This run uses the IHP SG13G2 PDK with a modified .lib file. The gates' delay, capacitance and power values were changed, so the results differ from those of the original IHP SG13G2. The other PDK files (.lef, .gds, wire RC) are unchanged.

**src/rtl/step_counter_pkg.sv**
```systemverilog
// Shared encodings for the lab step counter: counting modes and bounce direction.
package step_counter_pkg;

  typedef enum logic [1:0] {
    MODE_WRAP   = 2'b00,
    MODE_SAT    = 2'b01,
    MODE_BOUNCE = 2'b10,
    MODE_HOLD   = 2'b11
  } mode_t;

  typedef enum logic {
    DIR_UP   = 1'b0,
    DIR_DOWN = 1'b1
  } dir_t;

endpackage

```
**src/rtl/step_counter_fsm_if.sv**
```systemverilog
// Control/status bundle between the switch/button conditioning and the step counter.
interface step_counter_fsm_if #(
  parameter int WIDTH = 3
);
  logic             en;
  logic             dir;
  logic             step2;
  logic [1:0]       mode;
  logic             load;
  logic [WIDTH-1:0] load_val;
  logic [WIDTH-1:0] count;
  logic             tick;
  logic             wrap;
  logic             at_max;
  logic             at_min;
  logic             dir_state;

  // All controls are level signals sampled on clk; load is a one-cycle strobe.
  // There is no ready path: the counter accepts every control value on every edge.
  modport master (
    output en, dir, step2, mode, load, load_val,
    input  count, tick, wrap, at_max, at_min, dir_state
  );

  modport slave (
    input  en, dir, step2, mode, load, load_val,
    output count, tick, wrap, at_max, at_min, dir_state
  );
endinterface

```
**src/rtl/step_counter_fsm_tick_gen.sv**
```systemverilog
// Free-running divide-by-DIV enable: one registered clk-wide pulse every DIV cycles.
module tick_gen #(
  parameter int DIV = 3
) (
  input  logic clk,
  input  logic rst,
  output logic tick
);
  localparam int CW = (DIV > 1) ? $clog2(DIV) : 1;
  localparam logic [CW-1:0] LAST = CW'(DIV - 1);

  logic [CW-1:0] pre_q;

  always_ff @(posedge clk or negedge rst) begin
    if (!rst) begin
      pre_q <= '0;
      tick  <= 1'b0;
    end else if (pre_q == LAST) begin
      pre_q <= '0;
      tick  <= 1'b1;
    end else begin
      pre_q <= pre_q + 1'b1;
      tick  <= 1'b0;
    end
  end
endmodule

```
**src/rtl/step_counter_fsm.sv**
```systemverilog
// Prescaled up/down step counter with wrap, saturate, bounce and hold modes and a sync load.
module step_counter_fsm
  import step_counter_pkg::*;
#(
  parameter int WIDTH = 3,
  parameter int DIV   = 3
) (
  input logic               clk,
  input logic               rst,
  step_counter_fsm_if.slave bus
);
  localparam logic [WIDTH-1:0] MAX_COUNT = '1;

  logic             tick;
  logic [WIDTH-1:0] count_q;
  dir_t             dir_q;
  logic             wrap_q;

  logic [WIDTH:0]   step_ext;
  logic [WIDTH:0]   up_sum;
  logic [WIDTH:0]   dn_diff;
  logic [WIDTH-1:0] nxt_count;
  dir_t             nxt_dir;
  logic             nxt_wrap;

  tick_gen #(.DIV(DIV)) u_tick_gen (
    .clk  (clk),
    .rst  (rst),
    .tick (tick)
  );

  // The extra top bit of up_sum/dn_diff is the carry/borrow out of the WIDTH-bit range.
  always_comb begin
    step_ext  = bus.step2 ? (WIDTH+1)'(2) : (WIDTH+1)'(1);
    up_sum    = {1'b0, count_q} + step_ext;
    dn_diff   = {1'b0, count_q} - step_ext;
    nxt_count = count_q;
    nxt_dir   = dir_q;
    nxt_wrap  = 1'b0;
    case (mode_t'(bus.mode))
      MODE_WRAP: begin
        if (dir_t'(bus.dir) == DIR_UP) begin
          nxt_count = up_sum[WIDTH-1:0];
          nxt_wrap  = up_sum[WIDTH];
        end else begin
          nxt_count = dn_diff[WIDTH-1:0];
          nxt_wrap  = dn_diff[WIDTH];
        end
      end
      MODE_SAT: begin
        if (dir_t'(bus.dir) == DIR_UP)
          nxt_count = up_sum[WIDTH] ? MAX_COUNT : up_sum[WIDTH-1:0];
        else
          nxt_count = dn_diff[WIDTH] ? '0 : dn_diff[WIDTH-1:0];
      end
      MODE_BOUNCE: begin
        if (dir_q == DIR_UP) begin
          if (up_sum >= {1'b0, MAX_COUNT}) begin
            nxt_count = MAX_COUNT;
            nxt_dir   = DIR_DOWN;
            nxt_wrap  = 1'b1;
          end else begin
            nxt_count = up_sum[WIDTH-1:0];
          end
        end else begin
          if (dn_diff[WIDTH] || (dn_diff == '0)) begin
            nxt_count = '0;
            nxt_dir   = DIR_UP;
            nxt_wrap  = 1'b1;
          end else begin
            nxt_count = dn_diff[WIDTH-1:0];
          end
        end
      end
      default: ;
    endcase
  end

  always_ff @(posedge clk or negedge rst) begin
    if (!rst) begin
      count_q <= '0;
      dir_q   <= DIR_UP;
      wrap_q  <= 1'b0;
    end else if (bus.load) begin
      count_q <= bus.load_val;
      dir_q   <= DIR_UP;
      wrap_q  <= 1'b0;
    end else if (tick && bus.en) begin
      count_q <= nxt_count;
      dir_q   <= nxt_dir;
      wrap_q  <= nxt_wrap;
    end else begin
      wrap_q  <= 1'b0;
    end
  end

  assign bus.count     = count_q;
  assign bus.tick      = tick;
  assign bus.wrap      = wrap_q;
  assign bus.at_max    = (count_q == MAX_COUNT);
  assign bus.at_min    = (count_q == '0);
  assign bus.dir_state = dir_q;
endmodule

```
**src/flat_wrapper.sv**
```systemverilog
// flat-port wrapper written by rule: the top's interface ports become plain ports
module step_counter_fsm_flat import step_counter_pkg::*;
#(
  parameter int WIDTH = 3,
  parameter int DIV   = 3
)
  (clk, rst, bus_en, bus_dir, bus_step2, bus_mode, bus_load, bus_load_val, bus_count, bus_tick, bus_wrap, bus_at_max, bus_at_min, bus_dir_state);
  step_counter_fsm_if #(.WIDTH(WIDTH)) bus_i ();
  input logic clk;
  input logic rst;
  input wire logic [$bits(bus_i.en)-1:0] bus_en;
  input wire logic [$bits(bus_i.dir)-1:0] bus_dir;
  input wire logic [$bits(bus_i.step2)-1:0] bus_step2;
  input wire logic [$bits(bus_i.mode)-1:0] bus_mode;
  input wire logic [$bits(bus_i.load)-1:0] bus_load;
  input wire logic [$bits(bus_i.load_val)-1:0] bus_load_val;
  output wire logic [$bits(bus_i.count)-1:0] bus_count;
  output wire logic [$bits(bus_i.tick)-1:0] bus_tick;
  output wire logic [$bits(bus_i.wrap)-1:0] bus_wrap;
  output wire logic [$bits(bus_i.at_max)-1:0] bus_at_max;
  output wire logic [$bits(bus_i.at_min)-1:0] bus_at_min;
  output wire logic [$bits(bus_i.dir_state)-1:0] bus_dir_state;
  assign bus_i.en = bus_en;
  assign bus_i.dir = bus_dir;
  assign bus_i.step2 = bus_step2;
  assign bus_i.mode = bus_mode;
  assign bus_i.load = bus_load;
  assign bus_i.load_val = bus_load_val;
  assign bus_count = bus_i.count;
  assign bus_tick = bus_i.tick;
  assign bus_wrap = bus_i.wrap;
  assign bus_at_max = bus_i.at_max;
  assign bus_at_min = bus_i.at_min;
  assign bus_dir_state = bus_i.dir_state;
  step_counter_fsm #(.WIDTH(WIDTH), .DIV(DIV)) u_core (.clk(clk), .rst(rst), .bus(bus_i));
endmodule
```
**config.mk**
```make
export PLATFORM = ihp-sg13g2
export DESIGN_NAME = step_counter_fsm_flat
export DESIGN_NICKNAME = d
export VERILOG_FILES = /design/src/rtl/step_counter_pkg.sv /design/src/rtl/step_counter_fsm_if.sv /design/src/rtl/step_counter_fsm_tick_gen.sv /design/src/rtl/step_counter_fsm.sv /design/src/flat_wrapper.sv
export SDC_FILE = /design/constraint.sdc
export NUM_CORES = 1
export LEC_CHECK = 0
export ABC_AREA = 1
export BUFFER_PORTS_ARGS = -buffer_cell sg13g2_buf_1
export CAP_MARGIN = 30
export CORE_AREA = 20 20 83 86
export CTS_CLUSTER_DIAMETER = 50
export DETAILED_ROUTE_END_ITERATION = 10
export DIE_AREA = 0 0 103 106
export LIB_FILES = /design/modified/sg13g2_stdcell_typ_1p20V_25C.lib
export PLACE_DENSITY_LB_ADDON = 0.2
export RECOVER_POWER = 25
export SLEW_MARGIN = 20
export SYNTH_ARGS = -nofsm -noshare
export SYNTH_HDL_FRONTEND = slang
export SYNTH_SLANG_ARGS = --single-unit
export TNS_END_PERCENT = 5
```
**constraint.sdc**
```tcl
create_clock -name clk -period 1.36 [get_ports clk]
set_input_delay 0.272 -clock clk [delete_from_list [all_inputs] [get_ports clk]]
set_output_delay 0.272 -clock clk [all_outputs]
set_load 0.05 [all_outputs]
```
**ihp-sg13g2_excerpts/config.mk**
```make
# Excerpt of ihp-sg13g2/config.mk
# A value set with ?= is a default, which the design's own settings replace.
export DONT_USE_CELLS += \
sg13g2_lgcp_1 \
sg13g2_sighold \
sg13g2_slgcp_1 \
sg13g2_dfrbp_2
export IO_PLACER_V ?= Metal2
export IO_PLACER_H ?= Metal3
export MIN_ROUTING_LAYER    ?= Metal2
export MAX_ROUTING_LAYER    ?= Metal5
```
**ihp-sg13g2_excerpts/tech.lef**
```lef
# Excerpt of ihp-sg13g2/lef/sg13g2_tech.lef
LAYER Metal1
  TYPE ROUTING ;
  DIRECTION HORIZONTAL ;
  PITCH 0.42 ;
  WIDTH 0.16 ;
END Metal1
LAYER Metal2
  TYPE ROUTING ;
  DIRECTION VERTICAL ;
  PITCH 0.48 ;
  WIDTH 0.20 ;
END Metal2
LAYER Metal3
  TYPE ROUTING ;
  DIRECTION HORIZONTAL ;
  PITCH 0.42 ;
  WIDTH 0.20 ;
END Metal3
LAYER Metal4
  TYPE ROUTING ;
  DIRECTION VERTICAL ;
  PITCH 0.48 ;
  WIDTH 0.20 ;
END Metal4
LAYER Metal5
  TYPE ROUTING ;
  DIRECTION HORIZONTAL ;
  PITCH 0.42 ;
  WIDTH 0.20 ;
END Metal5
# Excerpt of ihp-sg13g2/lef/sg13g2_stdcell.lef
SITE CoreSite
  CLASS CORE ;
  SIZE 0.48 BY 3.78 ;
END CoreSite
```
**ihp-sg13g2_excerpts/setRC.tcl**
```tcl
# Excerpt of ihp-sg13g2/setRC.tcl
# Resistance in kohm and capacitance in pF, per um of wire. Final timing uses extracted values instead.
set_layer_rc -layer Metal2 -resistance 2.53519E-03 -capacitance 1.69121E-04
set_layer_rc -layer Metal3 -resistance 1.54329E-03 -capacitance 1.82832E-04
set_layer_rc -layer Metal4 -resistance 6.31424E-04 -capacitance 1.66454E-04
set_layer_rc -layer Metal5 -resistance 6.84051E-04 -capacitance 8.57431E-05
set_wire_rc -signal -resistance 2.07259E-03 -capacitance 1.73072E-04
set_wire_rc -clock -resistance 2.48603E-03 -capacitance 1.44812E-04
```
**ihp-sg13g2_excerpts/modified/cells.lib**
```liberty
/* modified .lib (not the original values) */
/* Excerpt of the modified library that the flow read. Cells: for some kinds of gate, the type with
   the most instances after synthesis of the first run. Some cells of the worst setup path after
   synthesis of the first run are included. Some of that path's arcs have their delay table, with
   only the index points near the path's slews and loads. Further tables are examples, with their
   first few index points only. Everything else is left out. */
/* /design/modified/sg13g2_stdcell_typ_1p20V_25C.lib (modified) */
library (sg13g2_stdcell_typ_1p20V_25C) {
  delay_model : table_lookup;
  capacitive_load_unit (1,pf);
  leakage_power_unit : "1pW";
  time_unit : "1ns";
  voltage_unit : "1V";
  nom_voltage : 1.2;
  power_lut_template (POWER_7x7ds1) {
    variable_1 : input_transition_time;
    variable_2 : total_output_net_capacitance;
  }
  lu_table_template (TIMING_DELAY_7x7ds1) {
    variable_1 : input_net_transition;
    variable_2 : total_output_net_capacitance;
  }
  power_lut_template (passive_POWER_7x1ds1) {
    variable_1 : input_transition_time;
  }
  cell (sg13g2_a21oi_1) {
    area : 9.072;
    cell_leakage_power : 193.466;
    pin (Y) {
      direction : "output";
      function : "!((A1*A2)+B1)";
      timing () {
        related_pin : "A1";
        timing_sense : negative_unate;
        timing_type : combinational;
        cell_rise (TIMING_DELAY_7x7ds1) {
          index_1 ("0.0186, 0.0966, 0.174");
          index_2 ("0.001, 0.0234, 0.039");
          values ( \
            "0.0520703, 0.19836, 0.298297", \
            "0.0806391, 0.23439, 0.334797", \
            "0.0962776, 0.264682, 0.366367" \
          );
        }
      }
    }
    pin (A1) {
      direction : "input";
      capacitance : 0.00298378;
    }
    pin (A2) {
      direction : "input";
      capacitance : 0.003019;
    }
    pin (B1) {
      direction : "input";
      capacitance : 0.00284951;
    }
  }
  cell (sg13g2_and2_1) {
    area : 9.072;
    cell_leakage_power : 265.587;
    pin (X) {
      direction : "output";
      function : "(A*B)";
      timing () {
        related_pin : "A";
        timing_sense : positive_unate;
        timing_type : combinational;
        cell_rise (TIMING_DELAY_7x7ds1) {
          index_1 ("0.0186, 0.0966, 0.174");
          index_2 ("0.001, 0.0234, 0.039");
          values ( \
            "0.0636456, 0.129679, 0.171634", \
            "0.0945477, 0.161515, 0.203397", \
            "0.114827, 0.182587, 0.224686" \
          );
        }
      }
    }
    pin (A) {
      direction : "input";
      capacitance : 0.00246628;
    }
    pin (B) {
      direction : "input";
      capacitance : 0.00246004;
    }
  }
  cell (sg13g2_buf_16) {
    area : 45.36;
    cell_leakage_power : 2673.8;
    pin (X) {
      direction : "output";
      function : "A";
      timing () {
        related_pin : "A";
        timing_sense : positive_unate;
        timing_type : combinational;
        cell_fall (TIMING_DELAY_7x7ds1) {
          index_1 ("0.0966, 0.174");
          index_2 ("0.001, 0.3744");
          values ( \
            "0.132207, 0.221612", \
            "0.164665, 0.256765" \
          );
        }
      }
    }
    pin (A) {
      direction : "input";
      capacitance : 0.0150039;
    }
  }
  cell (sg13g2_dfrbpq_1) {
    area : 48.9888;
    cell_leakage_power : 1204.82;
    pin (Q) {
      direction : "output";
      function : "IQ";
      timing () {
        related_pin : "CLK";
        timing_sense : non_unate;
        timing_type : rising_edge;
        cell_fall (TIMING_DELAY_7x7ds1) {
          index_1 ("0.0186, 0.0966, 0.174");
          index_2 ("0.039, 0.0648");
          values ( \
            "0.209609, 0.258739", \
            "0.242179, 0.291283", \
            "0.263864, 0.312953" \
          );
        }
      }
    }
    pin (CLK) {
      direction : "input";
      capacitance : 0.00360058;
      internal_power () {
        rise_power (passive_POWER_7x1ds1) {
          index_1 ("0.0186, 0.0966, 0.174");
          values ( \
            "0.0109363, 0.0105539, 0.01058" \
          );
        }
      }
    }
    pin (D) {
      direction : "input";
      capacitance : 0.00184551;
    }
    pin (RESET_B) {
      direction : "input";
      capacitance : 0.00661266;
    }
    ff (IQ,IQN) {
      clear : "RESET_B'";
      clocked_on : "CLK";
      next_state : "D";
    }
  }
  cell (sg13g2_inv_1) {
    area : 5.4432;
    cell_leakage_power : 117.186;
    pin (Y) {
      direction : "output";
      function : "!(A)";
      timing () {
        related_pin : "A";
        timing_sense : negative_unate;
        timing_type : combinational;
        cell_rise (TIMING_DELAY_7x7ds1) {
          index_1 ("0.0186, 0.0966");
          index_2 ("0.001, 0.0234");
          values ( \
            "0.0217986, 0.0899907", \
            "0.0422234, 0.135022" \
          );
        }
      }
    }
    pin (A) {
      direction : "input";
      capacitance : 0.00372769;
    }
  }
  cell (sg13g2_nand2_2) {
    area : 10.8864;
    cell_leakage_power : 364.551;
    pin (Y) {
      direction : "output";
      function : "!(A*B)";
      timing () {
        related_pin : "A";
        timing_sense : negative_unate;
        timing_type : combinational;
        cell_rise (TIMING_DELAY_7x7ds1) {
          index_1 ("0.0186, 0.0966");
          index_2 ("0.001, 0.0468");
          values ( \
            "0.0235115, 0.0996971", \
            "0.0448177, 0.148755" \
          );
        }
      }
      internal_power () {
        related_pin : "B";
        rise_power (POWER_7x7ds1) {
          index_1 ("0.0186, 0.0966, 0.174");
          index_2 ("0.001, 0.0468");
          values ( \
            "0.00345384, 0.00375239", \
            "0.0032018, 0.00350656", \
            "0.0034421, 0.0034389" \
          );
        }
      }
    }
    pin (A) {
      direction : "input";
      capacitance : 0.00514429;
    }
    pin (B) {
      direction : "input";
      capacitance : 0.00525608;
    }
  }
  cell (sg13g2_nor2_2) {
    area : 10.8864;
    cell_leakage_power : 318.453;
    pin (Y) {
      direction : "output";
      function : "!(A+B)";
    }
    pin (A) {
      direction : "input";
      capacitance : 0.00603545;
    }
    pin (B) {
      direction : "input";
      capacitance : 0.00582849;
    }
  }
  cell (sg13g2_nor3_1) {
    area : 9.072;
    pin (Y) {
      direction : "output";
      function : "!(A+B+C)";
      timing () {
        related_pin : "A";
        timing_sense : negative_unate;
        timing_type : combinational;
        cell_rise (TIMING_DELAY_7x7ds1) {
          index_1 ("0.0186, 0.0966, 0.174");
          index_2 ("0.039, 0.0648");
          values ( \
            "0.449235, 0.694907", \
            "0.479548, 0.726081", \
            "0.503433, 0.750051" \
          );
        }
      }
    }
    pin (A) {
      direction : "input";
      capacitance : 0.00313142;
    }
    pin (B) {
      direction : "input";
      capacitance : 0.00314315;
    }
    pin (C) {
      direction : "input";
      capacitance : 0.00301471;
    }
  }
  cell (sg13g2_o21ai_1) {
    area : 9.072;
    cell_leakage_power : 260.878;
    pin (Y) {
      direction : "output";
      function : "!((A1+A2)*B1)";
      timing () {
        related_pin : "A1";
        timing_sense : negative_unate;
        timing_type : combinational;
        cell_rise (TIMING_DELAY_7x7ds1) {
          index_1 ("0.0186, 0.0966, 0.174");
          index_2 ("0.001, 0.0234");
          values ( \
            "0.0574837, 0.192319", \
            "0.0819995, 0.220188", \
            "0.0979402, 0.244038" \
          );
        }
      }
      internal_power () {
        related_pin : "B1";
        rise_power (POWER_7x7ds1) {
          index_1 ("0.0186, 0.0966");
          index_2 ("0.001, 0.0234");
          values ( \
            "0.00136365, 0.00177718", \
            "0.00124016, 0.00158713" \
          );
        }
      }
    }
    pin (A1) {
      direction : "input";
      capacitance : 0.0043493;
    }
    pin (A2) {
      direction : "input";
      capacitance : 0.00430937;
    }
    pin (B1) {
      direction : "input";
      capacitance : 0.00414042;
    }
  }
  cell (sg13g2_or2_1) {
    area : 9.072;
    cell_leakage_power : 209.109;
    pin (X) {
      direction : "output";
      function : "(A+B)";
      timing () {
        related_pin : "A";
        timing_sense : positive_unate;
        timing_type : combinational;
        cell_rise (TIMING_DELAY_7x7ds1) {
          index_1 ("0.0186, 0.0966, 0.174");
          index_2 ("0.001, 0.0234");
          values ( \
            "0.0512937, 0.11133", \
            "0.0851127, 0.145625", \
            "0.106922, 0.168226" \
          );
        }
      }
    }
    pin (A) {
      direction : "input";
      capacitance : 0.00293781;
    }
    pin (B) {
      direction : "input";
      capacitance : 0.00273357;
    }
  }
  cell (sg13g2_xnor2_1) {
    area : 14.5152;
    cell_leakage_power : 410.958;
    pin (Y) {
      direction : "output";
      function : "!(A^B)";
      timing () {
        related_pin : "A";
        timing_sense : non_unate;
        timing_type : combinational;
        cell_rise (TIMING_DELAY_7x7ds1) {
          index_1 ("0.0186, 0.0966, 0.174");
          index_2 ("0.001, 0.0234, 0.039");
          values ( \
            "0.0598357, 0.205057, 0.303982", \
            "0.0901316, 0.240441, 0.339767", \
            "0.108952, 0.271004, 0.371187" \
          );
        }
      }
    }
    pin (A) {
      direction : "input";
      capacitance : 0.00725211;
    }
    pin (B) {
      direction : "input";
      capacitance : 0.00656392;
    }
  }
}
```
(results with the modified .lib)
# After elaboration in Yosys (flattened, before gate mapping)
# Cells that the tools add are included.
# Widths: inputs -> output; s select.
[classes]
shift = 0
add_sub_neg = 3
mul = 0
mux = 25
n_reduce_logical = 10
n_lt_le_gt_ge = 1
bitwise_logic = 0
eq_ne = 4
div_mod_pow = 0
[ops]
columns = ["op", "count"]
rows = [
  ["$mux 3", 9],
  ["$mux 1", 12],
  ["$pmux 3 s3", 1],
  ["$add 3x4->4", 1],
  ["$eq 2x2->1 const B", 2],
  ["$ge 4x3->1 const B", 1],
  ["$logic_not 4->1", 1],
  ["$mux 2", 2],
  ["$reduce_and 2->1", 2],
  ["$reduce_bool 2->1", 2],
  ["$reduce_bool 4->1", 1],
  ["$sub 3x4->4", 1],
  ["$eq 3x3->1 const B", 1],
  ["$logic_not 3->1", 1],
  ["$add 2x1->2 const B", 1],
  ["$eq 2x1->1 const B", 1],
  ["$logic_not 2->1", 1],
  ["$pmux 1 s2", 1],
  ["$logic_and 1x1->1", 1],
  ["$logic_or 1x1->1", 1],
]
[word_totals]
input_bits = 11
reg_bits = 8
latch_bits = 0
mem_count = 0
mem_bits_rw = 0
word_cells = 48
mem_bits_ro = 0

# Depth between registers and ports, before layout
# Gate-level depths: netlist of the first run.
[depth]
ltp_word = 9
mapped_depth = 11
mapped_depth_nobuf = 11

# Cells and area by module
# From an unflattened synthesis of the first run, not the netlist that was laid out.
[unflattened]
hier_cells = 99
hier_area_um2 = 1126.7
[by_module_without_submodules]
columns = ["mod", "area_each_um2", "cells_per_inst", "seq_area_each_um2", "instances"]
rows = [
  ["step_counter_fsm", 932.5, 91, 244.9, 1],
  ["tick_gen", 194.1, 8, 147.0, 1],
]

# Least setup slack after synthesis of the first run
# No wires, ideal clock.
[synth_path]
path_kind = "register to output"
from = "register u_core.count_q[0] (netlist: u_core.bus.count[0])"
to = "output bus_at_min"
n_path_buf = 1
path_slack_ps = 103
required_time_ps = 1088
arrival_ps = 985
path_stages_with_launch = 3
path_cell_list = "dfrbpq_1 -> buf_16 -> nor3_1"
[synth_between]
elab_chain_len = 1
[synth_lines]
columns = ["element", "line", "text"]
rows = [
  ["start, declared", "step_counter_fsm.sv:15", "logic [WIDTH-1:0] count_q;"],
  ["start signal, assigned", "step_counter_fsm.sv:85", "count_q <= bus.load_val;"],
  ["start signal, assigned", "step_counter_fsm.sv:89", "count_q <= nxt_count;"],
  ["$logic_not 3->1", "step_counter_fsm.sv:101", "assign bus.at_min = (count_q == '0);"],
  ["end, declared", "flat_wrapper.sv:21", "output wire logic [$bits(bus_i.at_min)-1:0] bus_at_min;"],
]
# No other way between the ends.

# Worst setup path in the final report of the first run
[layout_path]
from = "register u_core.count_q[0] (netlist: u_core.bus.count[0])"
to = "output bus_at_max"
[layout_between]
elab_chain_len = 1
[layout_lines]
columns = ["element", "line", "text"]
rows = [
  ["$eq 3x3->1", "step_counter_fsm.sv:100", "assign bus.at_max = (count_q == MAX_COUNT);"],
  ["end, declared", "flat_wrapper.sv:20", "output wire logic [$bits(bus_i.at_max)-1:0] bus_at_max;"],
]
# No other way between the ends.

# Use of the excerpt's cells after synthesis of the first run
[synth_cell_usage]
columns = ["lib_cell", "count", "total_area_um2"]
rows = [
  ["nand2_2", 17, 185.1],
  ["inv_1", 10, 54.4],
  ["o21ai_1", 9, 81.6],
  ["dfrbpq_1", 8, 391.9],
  ["a21oi_1", 8, 72.6],
  ["nor2_2", 5, 54.4],
  ["or2_1", 2, 18.1],
  ["buf_16", 1, 45.4],
  ["xnor2_1", 1, 14.5],
  ["and2_1", 1, 9.1],
  ["nor3_1", 1, 9.1],
  ["other types (11)", 33, 315.7],
  ["total", 96, 1251.9],
]

# Slew, load and delay along the worst setup path after synthesis of the first run
# No wires, ideal clock.
[synth_path_start]
path_kind = "register to output"
launch_clock_arrival_ns = 0.0000
[synth_path_arcs]
columns = ["lib_cell", "arc", "edges", "input_transition_ns", "fanout", "output_load_pF", "arc_delay_ns"]
rows = [
  ["dfrbpq_1", "CLK -> Q", "rise -> fall", 0.0000, 2, 0.0648, 0.2509],
  ["buf_16", "A -> X", "fall -> fall", 0.1736, 8, 0.0346, 0.1728],
  ["nor3_1", "A -> Y", "fall -> rise", 0.0379, 1, 0.0500, 0.5616],
]
[synth_path_end]
arrival_ns = 0.9852
required_time_ns = 1.0880
path_slack_ns = 0.1028

(results with the modified .lib)
==> results.md, run 1 <==
* Power Density at about 440 nW/µm²
* Slowest stage delay, CP at between 200 and 300 ps
* Iteration-0 DRC Markers at 23
* Int Pwr at 397 µW
* Slew headroom at between 80% and 90%
* Worst-path cell chain: buf_2 > nor2b_1 > buf_1
* CTS H-tree lvls at 1
* Total power at 597 µW
* Layout area overhead at 7.83%
* Core area at about 3800 µm²
* Crit path max-delay family: buffers and inverters
* Die Wd at roughly 100 µm
* Placement Rows at 16
* Mapped Area at approximately 1300 µm²
* Critical Path Fanout Max at 8
* Worst-Margin Slew at around 350 ps
* Max-fanout violation count at 0
* Metal4 WL post-DR at around 10 µm
* DR vias at about 620
* Clk_skew at slightly above 5 ps
* Setup violators final at 0
* VDD IR max at between 2000 and 3000 µV
* I/O pin total at 19
* DRT Pass-1 Iters at 3
* Leak Pwr at approximately 0.23 µW
* Synth area leaders: dfrbpq_1 (31%), nand2_2 (15%), o21ai_1 (6.5%)
* # DRC at 0
* Avg Synthesized Cell Area at about 13 µm²
* Fin Setup TNS at 0 ps
* Metal3 wire len at between 1000 and 1500 µm
* Cts repair resizes at 0
* First-pass GRT wire length at approximately 4000 µm
* Die height at approximately 110 µm
* Grt ovf at 0
* Clock Latency Late Sink at 210 ps
* Distinct cells, synth at 22
* DPL Wire Length at a little over 2000 µm
* Max-cap violations at 0
* Final Cycle Share at between 90% and 100%
* Sw Pwr at roughly 200 µW
* Final Hold Vio Count at 0
* Clock power frac at between 10% and 20%
* Clk root buf: buf_2
* Post-Syn Nets at approximately 110
* Clock Path Buffers at 2
* Worst EP arrival at slightly below 1000 ps
* Synth Register Bits at 8
* Crit path buf inv count at 2
* Final antenna-violating net count at 0
* Post-Route WL at roughly 2400 µm
* Sw Ratio at 33.5%
* Hold buffer count at CTS at 0
* Logic pwr share at about 30%
* Number of global-route vias before repair at roughly 670
* Layout cell share with drive strength beyond 1 at a little under a third
* Post-CTS Setup Bufs at 0
* TritonCTS Buffers at 3
* Crit end category: output port
* Initial antenna violation count at 0
* Die area at approximately 11000 µm²
* Crit-path slowest cell: buf_1
* NumNets Final at roughly 130
* Area share of the leading cell type in the synthesized netlist at between 30% and 40%
* Tapcell count at 0
* Req. time, crit path at approximately 1100 ps
* Register area share after synthesis at around 31%
* Tmin final at about 1200 ps
* Status: finished, final reports clean
* Port Buffers at 18
* Worst Hold Class: flop to flop
* GRT Total Usage at under 10%
* RSZ-0062 raised after global routing: false
* Routability congestion estimate at 0.482
* Initial core utilization at 33.2%
* Clk slew on worst S/H paths at approximately 70 ps
* CTS Sinks at 8
* Post-synth top cells: nand2_2 (17), inv_1 (10), nand2_1 (10)
* Dominant cell type by area after synthesis: dfrbpq_1
* CTS tree: done
* Most common cell in the netlist: nand2_2
* Antenna diodes at 0
* Synth Flop Type: dfrbpq_1
* WS Path Type: flop to output port
* Largest net degree at the start of global routing at 9
* Register share of total power at 57.2%
* Avg WL per Cell at between 20 and 25 µm
* FMAX at about 0.81 GHz
* DR vias/cell at 5.32
* Synthesized instance count at 96
* Final Max Slew Viols at 0
* Syn. warnings at 1
* Routed Metal2 length at roughly 1300 µm
* Critical path startpoint category: flop
[cells by family after synthesis]
| group | Yosys count | share of synthesized area, % |
|---|---|---|
| flip-flops | 8 | 31.3 |
| buffers and inverters | 16 | 12.2 |
| AND/OR/NAND/NOR | 51 | 40.0 |
| AO/OA/AOI/OAI | 20 | 15.4 |
| XOR/XNOR | 1 | 1.16 |
[worst reg2reg max path: cells and delay by family (launching register included)]
family                 cells  stage delay [ps]
buffers and inverters      1              170
AOI/OAI and AO/OA          3              260
DFF                        1              170
and+or+nand+nor            3              270
[cells in the final DEF (no fill, tap or decap), drive strengths merged]
master  netlist  routed
inv          14      14
a22oi         1       1
or2           2       2
nand3         3       3
a21o          1       1
nor2         10      10
nand2        27      27
nor3          4       4
a21oi         9       9
and2          1       1
o21ai         9       9
buf           2      22
nor2b         4       4
xnor2         1       1
dfrbpq        8       8
[layout make-up]
class                      count  area, µm²
timing repair buffer          19        140
clock buffer                   3       27.2
multi-input combinational     72        708
sequential                     8        392
inverter                      14       83.5
fill                         274       2420
[worst paths after layout]
| kind | startpoint | endpoint | slack, ps | depth (start not counted) |
|---|---|---|---|---|
| setup / recovery | u_core.bus.count[0]$_DFFE_PN0P_ | bus_at_max | 120 | 3 |
| hold / removal | u_core.u_tick_gen.pre_q[0]$_DFF_PN0_ | u_core.u_tick_gen.tick$_DFF_PN0_ | 230 | 1 |
| setup reg to reg | u_core.bus.count[0]$_DFFE_PN0P_ | u_core.bus.wrap$_DFF_PN0_ | 370 | 7 |
| hold reg to reg | u_core.u_tick_gen.pre_q[0]$_DFF_PN0_ | u_core.u_tick_gen.tick$_DFF_PN0_ | 230 | 1 |
| max in group asynchronous | rst | u_core.bus.wrap$_DFF_PN0_ | 820 | 1 |
| min in group asynchronous | rst | u_core.bus.count[2]$_DFFE_PN0P_ | 520 | 1 |
[metrics by stage]
stage / area [µm²] / std cells / util, % / hold WS, ps / setup WS, ps
after floorplan: 1250 / 96 / - / 211 / 103
after global placement: 1320 / 113 / 35.0 / 220 / 249
after detailed placement: 1320 / 113 / 35.0 / 224 / 217
after CTS: 1350 / 116 / 35.8 / 231 / 90.9
after global routing: 1350 / 116 / 35.8 / 242 / 20.0
final: 1350 / 116 / 35.8 / 230 / 120
[registers in the layout, summed over array words and instances, names as in the netlist]
name                     count
u_core.bus.dir_state         1
u_core.u_tick_gen.pre_q      2
u_core.bus.count             3
u_core.u_tick_gen.tick       1
u_core.bus.wrap              1
[power groups by stage]
stage	combinational [µW]	sequential (µW)	clock, µW
detailed placement	180	348	0
finish	178	342	77.4
global placement	178	347	0
global route	199	343	88.3
CTS	180	342	82.3
floorplan	122	372	0
[routing by layer]
| metal | vias up | part of all wire, % | GRT usage [%] |
|---|---|---|---|
| Metal1 | 349 | - | - |
| Metal2 | 266 | 55 | 8.74 |
| Metal3 | 2 | 45 | 5.00 |
| Metal4 | 0 | 0.42 | 0 |
| Metal5 | - | 0 | 0 |
(Power assumes the default switching activity.)
==> run 2: changes to the inputs <==
--- a/config.mk
+++ b/config.mk
@@ -6,12 +6,12 @@
 export NUM_CORES = 1
 export LEC_CHECK = 0
 export ABC_AREA = 1
-export BUFFER_PORTS_ARGS = -buffer_cell sg13g2_buf_1
+export BUFFER_PORTS_ARGS = -buffer_cell sg13g2_buf_4
 export CAP_MARGIN = 30
-export CORE_AREA = 20 20 83 86
+export CORE_AREA = 18 18 81 84
 export CTS_CLUSTER_DIAMETER = 50
 export DETAILED_ROUTE_END_ITERATION = 10
-export DIE_AREA = 0 0 103 106
+export DIE_AREA = 0 0 99 102
 export LIB_FILES = /design/modified/sg13g2_stdcell_typ_1p20V_25C.lib
 export PLACE_DENSITY_LB_ADDON = 0.2
 export RECOVER_POWER = 25
(results with the modified .lib)
==> run 2 against run 1 <==
Against the previous run:
- wire length decreased by 3.5%
- largest cell class unchanged
- worst hold slack improved by 8.1 ps
- combinational power increased by 4%
- final cell count unchanged
==> results.md, run 2 (same netlist as run 1, synthesis figures left out) <==
* Largest net degree at the start of global routing at 9 (unchanged)
* CTS H-tree lvls at 1 (unchanged)
* R2r setup slk at 410 ps (was 370 ps)
* Critical Path Fanout Max at 7 (was 8)
* Hold Path Origin: u_core.u_tick_gen.pre_q[0]$_DFF_PN0_ (unchanged)
* Crit end category: output port (unchanged)
* Post-CTS Setup Bufs at 0 (unchanged)
* Status: finished, final reports clean (unchanged)
* Req. time, crit path at 1090 ps (about the same)
* CTS Sinks at 8 (unchanged)
* Final antenna-violating net count at 0 (unchanged)
* Cts repair resizes at 0 (unchanged)
* Clock power frac at 12.2% (was 13.0%)
* Max reg flops at 3 (unchanged)
* WS Path Type: flop to output port (unchanged)
* DPL Wire Length at 1990 µm (was 2040 µm)
* GR Util Metal4 at 0% (unchanged)
* Worst R2R Path Depth at 8 (was 7)
* Max-cap violations at 0 (unchanged)
* Die area at 10100 µm² (was 10900 µm²)
* Clk root buf: buf_2 (unchanged)
* Critical path startpoint category: flop (unchanged)
* Placement Rows at 17 (was 16)
* Iteration-0 DRC Markers at 31 (was 23)
* Core area at 4010 µm² (was 3770 µm²)
* Register share of total power at 57.3% (was 57.2%)
* Port Buffers at 18 (unchanged)
* Worst Hold Class: flop to flop (unchanged)
* Antenna diodes at 0 (unchanged)
* DRT Pass-1 Iters at 3 (unchanged)
* Slowest stage delay, CP at 250 ps (was 280 ps)
* Die Wd at 99 µm (was 103 µm)
* Slew headroom at 86.8% (was 86.1%)
* Sw Ratio at 32.7% (was 33.5%)
* Dpl cells at 113 (unchanged)
* TritonCTS Buffers at 3 (unchanged)
* Reg-to-reg critical path endpoint: u_core.bus.count[1]$_DFFE_PN0P_ (was u_core.bus.wrap$_DFF_PN0_)
* NumNets Final at 129 (unchanged)
* Max-fanout violation count at 0 (unchanged)
* Post-Route WL at 2280 µm (was 2360 µm)
* Worst setup margin at 221 ps (was 120 ps)
* CTS tree: done (unchanged)
* Power Density at 414 nW/µm² (was 443 nW/µm²)
* I/O pin total at 19 (unchanged)
* R2r startpoint: u_core.bus.count[2]$_DFFE_PN0P_ (was u_core.bus.count[0]$_DFFE_PN0P_)
* VDD IR max at 5540 µV (was 2640 µV)
* Initial antenna violation count at 0 (unchanged)
* RSZ-0062 raised after global routing: false (unchanged)
* Final Max Slew Viols at 0 (unchanged)
* GR peak layer: Metal2 (unchanged)
* Final Hold Vio Count at 0 (unchanged)
* Clk slew on worst S/H paths at 70 ps (about the same)
* Most frequent cells in the layout: nand2_2 (17), buf_4 (17), inv_1 (10), nand2_1 (10), o21ai_1 (9) (was buf_1 (18), nand2_2 (17), inv_1 (10), nand2_1 (10), o21ai_1 (9))
* Initial core utilization at 31.2% (was 33.2%)
* Routability congestion estimate at 0.469 (was 0.482)
* Crit path buf inv count at 1 (was 2)
* Total power at 609 µW (was 597 µW)
* Layout area overhead at 17.5% (was 7.83%)
* Grt ovf at 0 (unchanged)
* # DRC at 0 (unchanged)
* Layout cell share with drive strength beyond 1 at 44.0% (was 30.2%)
* FMAX at 0.878 GHz (was 0.806 GHz)
* Worst-path cell chain: nand2_2 > nor2b_1 > buf_4 (was buf_2 > nor2b_1 > buf_1)
* Clock Latency Late Sink at 200 ps (was 210 ps)
* Die height at 102 µm (was 106 µm)
* Grt Metal2 use at 9.12% (was 8.74%)
* Tapcell count at 0 (unchanged)
* Crit-path slowest cell: dfrbpq_1 (was buf_1)
* First-pass GRT wire length at 3860 µm (was 4020 µm)
* Final Cycle Share at 83.7% (was 91.2%)
* Number of global-route vias before repair at 651 (was 668)
* Logic pwr share at 30.6% (was 29.9%)
* Worst EP arrival at 870 ps (was 970 ps)
* DR vias/cell at 5.22 (was 5.32)
* Tmin final at 1140 ps (was 1240 ps)
* Metal3 GRT Util at 4.87% (was 5.00%)
* Hold buffer count at CTS at 0 (unchanged)
* Hold endpoint: u_core.u_tick_gen.pre_q[0]$_DFF_PN0_ (was u_core.u_tick_gen.tick$_DFF_PN0_)
* Non-filler cells, final at 116 (unchanged)
* Crit path max-delay family: flip-flops (was buffers and inverters)
* Fin Setup TNS at 0 ps (unchanged)
* Worst-Margin Slew at 332 ps (was 348 ps)
* CP startpoint: u_core.bus.count[2]$_DFFE_PN0P_ (was u_core.bus.count[0]$_DFFE_PN0P_)
* Filler Cells Inserted at 276 (was 274)
* Pre-CTS setup slack at 289 ps (was 217 ps)
* Hold path depth at 1 (unchanged)
* Clk_skew at 1.30 ps (was 5.04 ps)
* Sw Pwr at 199 µW (was 200 µW)
* Avg WL per Cell at 19.7 µm (was 20.4 µm)
* Leak Pwr at 0.256 µW (was 0.234 µW)
* GRT Total Usage at 3.39% (was 3.29%)
* DR vias at 606 (was 617)
* Int Pwr at 410 µW (was 397 µW)
* Setup violators final at 0 (unchanged)
* Clock Path Buffers at 2 (unchanged)
* Area taken by flip-flops and latches at 392 µm² (unchanged)
* Area of the multi-input gates at 708 µm² (unchanged)
## run 2: cell types whose count changed in the layout (fill, tap and decap cells not counted)
cell,change
buf_2,-1
buf_4,+17
buf_1,-16
## run 2: per-layer routing
layer   wire, µm  part of all wire, %
Metal5         0                    0
Metal4         0                    0
Metal3       948                   42
Metal2      1330                   58
## run 2: worst reg2reg max path: cells and delay by family (launching register included)
kind / cells / stage delay [ps]
DFF: 1 / 250
and+or+nand+nor: 4 / 180
AOI/OAI and AO/OA: 3 / 310
buffers and inverters: 1 / 100
## run 2: final cells by class
cell class                 count  area share, %
timing repair buffer          19           17.8
multi-input combinational     72           48.1
sequential                     8           26.6
inverter                      14           5.67
clock buffer                   3           1.85
## run 2: per-stage QoR
step / cell area (µm²) / hold WS, ps / utilization (%)
2_1_floorplan: 1250 / 211 / -
3_3_place_gp: 1450 / 219 / 36.2
3_5_place_dp: 1450 / 229 / 36.2
4_1_cts: 1480 / 244 / 36.9
5_1_grt: 1470 / 240 / 36.7
6_report: 1470 / 238 / 36.7
## run 2: how the worst max path moves through the flow
stage | to | depth (start not counted) | slack (ps)
2_1_floorplan | bus_at_min | 2 | 100
3_3_place_gp | u_core.bus.count[0]$_DFFE_PN0P_ | 7 | 290
3_5_place_dp | u_core.bus.count[0]$_DFFE_PN0P_ | 8 | 290
4_1_cts | bus_at_max | 3 | 200
5_1_grt | bus_at_max | 3 | 140
6_report | bus_at_max | 3 | 220
## run 2: power by group through the flow
stage / Sequential, µW / Clock (µW) / Combinational, µW
2_1_floorplan: 372 / 0 / 122
3_3_place_gp: 355 / 0 / 186
3_5_place_dp: 355 / 0 / 188
4_1_cts: 349 / 77.9 / 188
5_1_grt: 352 / 88.9 / 205
6_report: 349 / 74.2 / 186
